`src/rtl/multi_trip_filter.sv`:
```
// multi_trip_filter: per-channel trip filter with sample counting, latched
// trips and first-fault capture (lowest channel index wins a tie).
// Optional feature macro: MULTI_TRIP_TIMESTAMP_EN adds a 32-bit trig counter
// whose value is captured into first_ts when the first trip is recorded.
// Without the macro, first_ts is tied to zero.
module multi_trip_filter #(
  parameter int NCH = 8,
  parameter int CW  = 4,
  localparam int IW = (NCH > 1) ? $clog2(NCH) : 1
) (
  input  logic           clk,
  input  logic           reset_n,
  input  logic           trig,
  input  logic [CW-1:0]  nof_cycle,
  input  logic           mode,
  input  logic [NCH-1:0] mask,
  input  logic           clear,
  input  logic [NCH-1:0] sig_in,
  output logic [NCH-1:0] trip_out,
  output logic           trip_any,
  output logic [IW-1:0]  first_ch,
  output logic           first_valid,
  output logic [31:0]    first_ts
);

  logic [CW-1:0]  cnt_q [NCH];
  logic [CW-1:0]  cnt_d [NCH];
  logic [NCH-1:0] trip_q, trip_d;
  logic           trip_any_q;
  logic [IW-1:0]  first_ch_q, first_ch_d;
  logic           first_valid_q, first_valid_d;
  logic [CW-1:0]  eff_n;
  logic [CW-1:0]  nxt;
  logic [NCH-1:0] new_trips;
  logic [IW-1:0]  low_idx;

`ifdef MULTI_TRIP_TIMESTAMP_EN
  logic [31:0] ts_q, ts_d;
  logic [31:0] first_ts_q, first_ts_d;
`endif

  // Next count and trip state per channel; clear discards the coincident sample.
  always_comb begin
    eff_n = (nof_cycle == '0) ? CW'(1) : nof_cycle;
    nxt   = '0;
    cnt_d = cnt_q;
    trip_d = trip_q;
    if (clear) begin
      for (int i = 0; i < NCH; i++) begin
        cnt_d[i] = '0;
      end
      trip_d = '0;
    end else if (trig) begin
      for (int i = 0; i < NCH; i++) begin
        if (mask[i]) begin
          cnt_d[i] = '0;
        end else if (!trip_q[i]) begin
          if (sig_in[i]) begin
            nxt = (cnt_q[i] == '1) ? cnt_q[i] : cnt_q[i] + 1'b1;
          end else begin
            nxt = mode ? '0 : cnt_q[i];
          end
          cnt_d[i] = nxt;
          if (nxt >= eff_n) begin
            trip_d[i] = 1'b1;
          end
        end
      end
    end
  end

  // First-fault capture: lowest-index newly tripping channel while none is held.
  always_comb begin
    new_trips = trip_d & ~trip_q;
    low_idx   = '0;
    for (int i = NCH - 1; i >= 0; i--) begin
      if (new_trips[i]) begin
        low_idx = IW'(i);
      end
    end
    first_ch_d    = first_ch_q;
    first_valid_d = first_valid_q;
    if (clear) begin
      first_ch_d    = '0;
      first_valid_d = 1'b0;
    end else if (!first_valid_q && (new_trips != '0)) begin
      first_ch_d    = low_idx;
      first_valid_d = 1'b1;
    end
  end

`ifdef MULTI_TRIP_TIMESTAMP_EN
  // Trig counter keeps running through clear; the capture takes the post-increment value.
  always_comb begin
    ts_d       = trig ? ts_q + 32'd1 : ts_q;
    first_ts_d = first_ts_q;
    if (clear) begin
      first_ts_d = '0;
    end else if (!first_valid_q && (new_trips != '0)) begin
      first_ts_d = ts_d;
    end
  end
`endif

  // State registers; reset overrides trig and clear.
  always_ff @(posedge clk) begin
    if (!reset_n) begin
      for (int i = 0; i < NCH; i++) begin
        cnt_q[i] <= '0;
      end
      trip_q        <= '0;
      trip_any_q    <= 1'b0;
      first_ch_q    <= '0;
      first_valid_q <= 1'b0;
`ifdef MULTI_TRIP_TIMESTAMP_EN
      ts_q          <= '0;
      first_ts_q    <= '0;
`endif
    end else begin
      cnt_q         <= cnt_d;
      trip_q        <= trip_d;
      trip_any_q    <= |trip_d;
      first_ch_q    <= first_ch_d;
      first_valid_q <= first_valid_d;
`ifdef MULTI_TRIP_TIMESTAMP_EN
      ts_q          <= ts_d;
      first_ts_q    <= first_ts_d;
`endif
    end
  end

  assign trip_out    = trip_q;
  assign trip_any    = trip_any_q;
  assign first_ch    = first_ch_q;
  assign first_valid = first_valid_q;
`ifdef MULTI_TRIP_TIMESTAMP_EN
  assign first_ts    = first_ts_q;
`else
  assign first_ts    = 32'd0;
`endif

endmodule
```
`config.mk`:
```
export PLATFORM = ihp-sg13g2
export DESIGN_NAME = multi_trip_filter
export DESIGN_NICKNAME = d
export VERILOG_FILES = /design/src/rtl/multi_trip_filter.sv
export SDC_FILE = /design/constraint.sdc
export NUM_CORES = 1
export LEC_CHECK = 0
export CORE_ASPECT_RATIO = 1.1
export CORE_MARGIN = 20
export CORE_UTILIZATION = 45
export CTS_CLUSTER_SIZE = 7
export DETAILED_ROUTE_END_ITERATION = 8
export DONT_BUFFER_PORTS = 1
export GPL_ROUTABILITY_DRIVEN = 1
export PLACE_DENSITY = 0.68
export RECOVER_POWER = 25
export SLEW_MARGIN = 20
export SYNTH_ARGS = -nofsm -noshare
export SYNTH_HDL_FRONTEND = slang
export SYNTH_SLANG_ARGS = --single-unit
```
`constraint.sdc`:
```
create_clock -name clk -period 2.5 [get_ports clk]
set_input_delay 0.125 -clock clk [delete_from_list [all_inputs] [get_ports clk]]
set_output_delay 0.125 -clock clk [all_outputs]
set_load 0.005 [all_outputs]
```
==> results of run 1 <==
[worst max-delay path by stage]
stage	from	end	slack, ns
after floorplan	nof_cycle[1]	first_ch[0]	1.05
after global placement	nof_cycle[1]	first_ch[0]	0.83
after detailed placement	nof_cycle[1]	first_ch[0]	0.83
after CTS	cnt_q[0]	first_ch[0]	0.84
after global routing	cnt_q[21]	first_ch[0]	0.70
final	cnt_q[8]	first_ch[0]	0.83
[per-stage QoR]
step	std cells	area, µm²	power (mW)
after floorplan	569	6855	1.102
after global placement	523	6367	1.092
after detailed placement	523	6367	1.094
after CTS	535	6514	1.394
after global routing	535	6514	1.439
final	535	6514	1.382
[logic make-up (layout without fill, tap and decap cells)]
| family | count (synthesis) | count (layout) | share of synthesized area (%) |
|---|---|---|---|
| buffers and inverters | 102 | 68 | 12.91 |
| AND/OR/NAND/NOR | 196 | 196 | 27.21 |
| other | 2 | 77 | 0.2301 |
| flip-flops | 45 | 45 | 34.94 |
| multiplexers | 1 | 1 | 0.2876 |
| AO/OA/AOI/OAI | 148 | 148 | 24.42 |
[synth_stat cells (4+ instances only)]
cell type	count
buf_4	4
nand4_1	5
nand2_1	30
and2_1	15
a22oi_1	40
nand3_1	14
nand2b_1	23
o21ai_1	32
a21oi_1	51
a21o_1	5
nor2b_1	6
buf_1	41
and3_1	9
nor3_1	21
and4_1	5
dfrbpq_1	45
inv_1	44
buf_2	9
nor2_1	61
a221oi_1	18
[layer usage]
metal,GRT usage [%],part of all wire [%],vias up
Metal1,-,-,1735
Metal2,17.51,52,1418
Metal3,10.46,44,106
Metal4,0,3.9,2
Metal5,0,0.13,-
[worst max-delay path, cell delays in order, from the launching register on]
cell and delay, ns:
dfrbpq_1 0.25, and3_1 0.14, a221oi_1 0.13, nor3_1 0.17, nor4_2 0.08, o21ai_1 0.16, and3_1 0.18, a21oi_1 0.11
o21ai_1 0.15, mux2_1 0.19
[registers in the layout (all words and copies together), names as in the netlist]
name,flops
trip_out,8
first_valid,1
trip_any,1
cnt_q,32
first_ch,3
[cell type report]
class                   instances  area, µm²
repair buffers                 12      87.09
clock inverters                 3      16.33
multi-input cells             345       3277
clock buffers                   9      130.6
flip-flops and latches         45       2205
tie cells                      77      558.8
fillers                       857       7073
inverters                      44      239.5
[layout by cell type (no fill, tap or decap), types with 12 or more instances in the layout]
cell type / n
a21oi_1: 51
a221oi_1: 18
a22oi_1: 40
and2_1: 15
buf_1: 12
dfrbpq_1: 45
inv_1: 47
nand2_1: 30
nand2b_1: 23
nand3_1: 14
nor2_1: 61
nor3_1: 21
o21ai_1: 32
tiehi: 45
tielo: 32
[where the power goes]
group          switching, mW  internal (mW)
registers            0.00385          0.977
clock network          0.161          0.136
logic                 0.0715         0.0328
total                  0.236           1.15
==> impl_metrics.ini, run 1 <==
[placed_design]
portBuffers = 0
gp_congestion = 0.5303
dp_worst_setup_slack_ns = 0.8323
hpwl_mm = 10.10

[worst_hold_path]
min_path_cells = 3
hp-class = in -> reg
whs_endpoint = trip_out[6]
hold_start = mask[6]

[setup_path]
critPathKind = reg -> reg
critPathArrivalTime_ns = 1.79
crit_fanout = 7
start_kind = flop
crit-reg2reg-capture = first_ch[0]
required_ns = 2.62
r2r-start = cnt_q[8]
reg2reg_depth = 9
end_kind = flop
r2r_setup_slack_ns = 0.83

[clock_tree]
htreeDepth = 3
cts.path.max_buffers = 2
hold_buffers = 0
numCtsBuffers = 9
cts_setup_buffers = 0
clkLatencyLatePin_ns = 0.23
clkTransAtPathRegs_ns = 0.05
cts_root_buf = buf_4
clkSinkCount = 45
post_cts_resized = 0
cts_tree = done

[global_routing]
overflow = 0
grtUsageTotal_pct = 6.754
grt_pass1_wl_mm = 19.32
grt_max_degree = 28
antenna_found_initial = 0
grt_pass1_vias = 2998

[logic_synthesis]
synth.area.top_cells = dfrbpq_1 35%, a21oi_1 7.3%, nor2_1 7.0%
ys_seq_elements = 45
synth_top_area_cell = dfrbpq_1
avgSynthCellArea_um2 = 12.77
ys.flop_type = dfrbpq_1
synthDistinctLibCells = 31
ys_warn_count = 1
synthCells = 494
synth_area_um2 = 6310
ys_seq_area_share_pct = 34.94
synth_top_area_share_pct = 34.94

[routing]
drt_pass1_iterations = 4
via_count = 3261
routed_wirelength_mm = 12.51
drtAntennaViolNets = 0
post_drt_wl_per_cell_um = 23.39
drc = 0
vias_per_cell = 6.095
wirelength_metal2_mm = 6.532
drt_iter0_drc = 217
route.metal4.wl_um = 487
routed-wl-metal3_mm = 5.477

[die]
num_rows = 32
initial_utilization_pct = 46.45
die_x_um = 152.9
fp.dieH_um = 164.2
dieArea_um2 = 25110
coreArea_um2 = 13590
taps = 0
boundaryPins = 70

[sta]
setup_tns_ns = 0
rsz0062_at_grt = no
min_period_ns = 1.667
clock-skew-final_ns = 0.007235
hold_violations = 0
max_slew_margin_pct = 83.71
fmax_ghz = 0.5999
max_slew.worst_pin.slew_ns = 0.4086
drv_fanout = 0
drv_slew = 0
fin_ws_ns = 0.8331
holdWs_ns = 0.07259
setup-violations-final = 0
period_share_pct = 66.68

[layout]
syn2layout_area_growth_pct = 3.220
fin_util_pct = 47.94
nets = 559
antennaDiodeCount = 0
drive_gt1_share_pct = 2.430

[status]
outcome = finished clean

[power_and_ir_drop]
power.leakage_nw = 451.6
powerDensity_nw_per_um2 = 212.2
vdd_drop_max_mv = 2.554

[run]
cap_viol_max_count = 0
(Power assumes the default switching activity.)
==> inputs of run 2 (changes only) <==
--- a/config.mk
+++ b/config.mk
@@ -12,7 +12,7 @@
 export DETAILED_ROUTE_END_ITERATION = 8
 export DONT_BUFFER_PORTS = 1
 export GPL_ROUTABILITY_DRIVEN = 1
-export PLACE_DENSITY = 0.68
+export PLACE_DENSITY = 0.7
 export RECOVER_POWER = 25
 export SLEW_MARGIN = 20
 export SYNTH_ARGS = -nofsm -noshare
==> constraint.sdc (replaced) <==
create_clock -name clk -period 1.51 [get_ports clk]
set_input_delay 0.0755 -clock clk [delete_from_list [all_inputs] [get_ports clk]]
set_output_delay 0.0755 -clock clk [all_outputs]
set_load 0.005 [all_outputs]
==> impl_metrics.ini, run 2 (synthesized netlist as in run 1, its figures left out) <==
[sta]
max_slew.worst_pin.slew_ns = 0.2585
fmax_ghz = 0.6081
clock-skew-final_ns = 0.007425
max_slew_margin_pct = 89.69
rsz0062_at_grt = yes
hold_violations = 0
drv_slew = 0
period_share_pct = 108.9
min_period_ns = 1.644
drv_fanout = 0
setup-violations-final = 5
fin_ws_ns = -0.1345

[setup_path]
crit-reg2reg-capture = first_ch[0]
critPathArrivalTime_ns = 1.77
end_kind = flop
reg2reg_depth = 12
critPathSlowestCell = dfrbpq_2
slowest_delay_ns = 0.21
required_ns = 1.63
critPathKind = reg -> reg
r2r_setup_slack_ns = -0.13
path_buf_inv = 2
crit_fanout = 5
critical_path.cell_chain = and3_1 > a221oi_1 > buf_2 > buf_2 > nor2_2 > nor4_2 > o21ai_1 > o21ai_1 > o21ai_1 > a21o_1 > a221oi_1 > mux2_1
cp_common_cell = o21ai_1
cp_top_family = compound AO/OA/AOI/OAI gates
start_kind = flop
r2r-start = cnt_q[9]

[worst_hold_path]
hold_start = mask[6]
min_path_cells = 3
whs_endpoint = trip_out[6]
hp-class = in -> reg

[routing]
drt_iter0_drc = 257
vias_per_cell = 5.986
drt_pass1_iterations = 4
routed_wirelength_mm = 14.22
post_drt_wl_per_cell_um = 22.75
drc = 0
via_count = 3741
drtAntennaViolNets = 0

[placed_design]
place_area_um2 = 6782
portBuffers = 0
placed_cells = 578
gp_congestion = 0.5395
hpwl_mm = 10.77

[clock_tree]
clkLatencyLatePin_ns = 0.23
htreeDepth = 3
cts_tree = done
clkTransAtPathRegs_ns = 0.05
numCtsBuffers = 9
clkSinkCount = 45
cts.path.max_buffers = 2
cts_root_buf = buf_4

[global_routing]
overflow = 0
grtUsageTotal_pct = 7.608
antenna_found_initial = 0
grt_pass1_vias = 3507
grt_max_degree = 28
grt_pass1_wl_mm = 21.95

[run]
cap_viol_max_count = 0

[die]
die_x_um = 152.9
coreArea_um2 = 13590
boundaryPins = 70
num_rows = 32
initial_utilization_pct = 46.45
taps = 0
fp.dieH_um = 164.2
dieArea_um2 = 25110

[status]
outcome = finished, violations left
violations = setup timing

[layout]
largest_reg_flops = 32
antennaDiodeCount = 0
fin_area_um2 = 7330
stdcell_count = 625
layout_commonest_cell = buf_1
top_register = cnt_q
drive_gt1_share_pct = 9.760
fin_util_pct = 53.95
layout_common_cells = 88 x buf_1, 59 x nor2_1, 47 x inv_1
nets = 649
syn2layout_area_growth_pct = 16.16

[power_and_ir_drop]
comb_power_share_pct = 8.7
power.leakage_nw = 408.9
p_switching_mw = 0.4308
p_seq_share_pct = 69.2
p_sw_share_pct = 18.35
powerDensity_nw_per_um2 = 320.2
pwr-share-clk_pct = 22.1
p_int_mw = 1.916
vdd_drop_max_mv = 4.694
run 2: changes by cell type in the layout (fill, tap and decap cells not counted), moves of 3 or more:
cell / delta
a21oi_1: -8
a21oi_2: +8
buf_1: +76
buf_2: +11
dfrbpq_1: -19
dfrbpq_2: +19
nor3_1: -3
nor3_2: +3
run 2: final cells by class:
type	count	area (µm²)
multi-input cells	345	3360
clock buffers	9	130.6
repair buffers	102	785.6
tie cells	77	558.8
flip-flops and latches	45	2239
clock inverters	3	16.33
fillers	829	6256
inverters	44	239.5
run 2: how the worst max path moves through the flow:
stage                         start           to  slack [ns]  cells after the start
after floorplan           cnt_q[28]  first_ch[0]        0.07                     10
after detailed placement  cnt_q[14]  first_ch[0]       -0.12                     10
after global routing       cnt_q[9]  first_ch[0]       -0.21                     12
after CTS                 cnt_q[13]  first_ch[0]       -0.06                     10
final                      cnt_q[9]  first_ch[0]       -0.13                     12
after global placement     cnt_q[0]  first_ch[0]       -0.04                     11
run 2: power groups by stage:
stage	clock (mW)	sequential [mW]	combinational, mW
after floorplan	0	1.64	0.183
after global routing	0.581	1.62	0.229
after detailed placement	0	1.65	0.179
final	0.518	1.63	0.204
after global placement	0	1.65	0.175
after CTS	0.535	1.62	0.189
run 2: tightest hold or removal path: stages:
cell,delay (ns)
nor2_1,0.03
a21oi_1,0.09
nor2_1,0.04
run 2: repair_timing:
item | in CTS | in global routing
setup buffers | 31 | 7
pin swaps | 27 | 14
hold buffers | 1 | 1
endpoints found under the hold margin | 1 | 2
endpoints found under the setup margin | 4 | 8
resized for setup | 18 | 22
run 2: metal layers:
| layer | up-vias | global-route usage (%) | routed length (µm) |
|---|---|---|---|
| Metal5 | - | 0 | 36 |
| Metal4 | 4 | 0.2433 | 740 |
| Metal3 | 148 | 11.55 | 6073 |
| Metal2 | 1666 | 19.80 | 7370 |
| Metal1 | 1923 | - | - |
run 2: through the flow:
stage | hold slack (ns) | total power [mW] | TNS, ns | setup slack, ns
after floorplan | 0.2306 | 1.825 | 0 | 0.06963
after global placement | 0.2299 | 1.820 | -0.04525 | -0.04446
after detailed placement | 0.2254 | 1.824 | -0.1471 | -0.1171
after CTS | 0.01172 | 2.348 | -0.09539 | -0.05699
after global routing | 0.01830 | 2.433 | -0.8000 | -0.2138
final | 0.02747 | 2.347 | -0.3092 | -0.1345
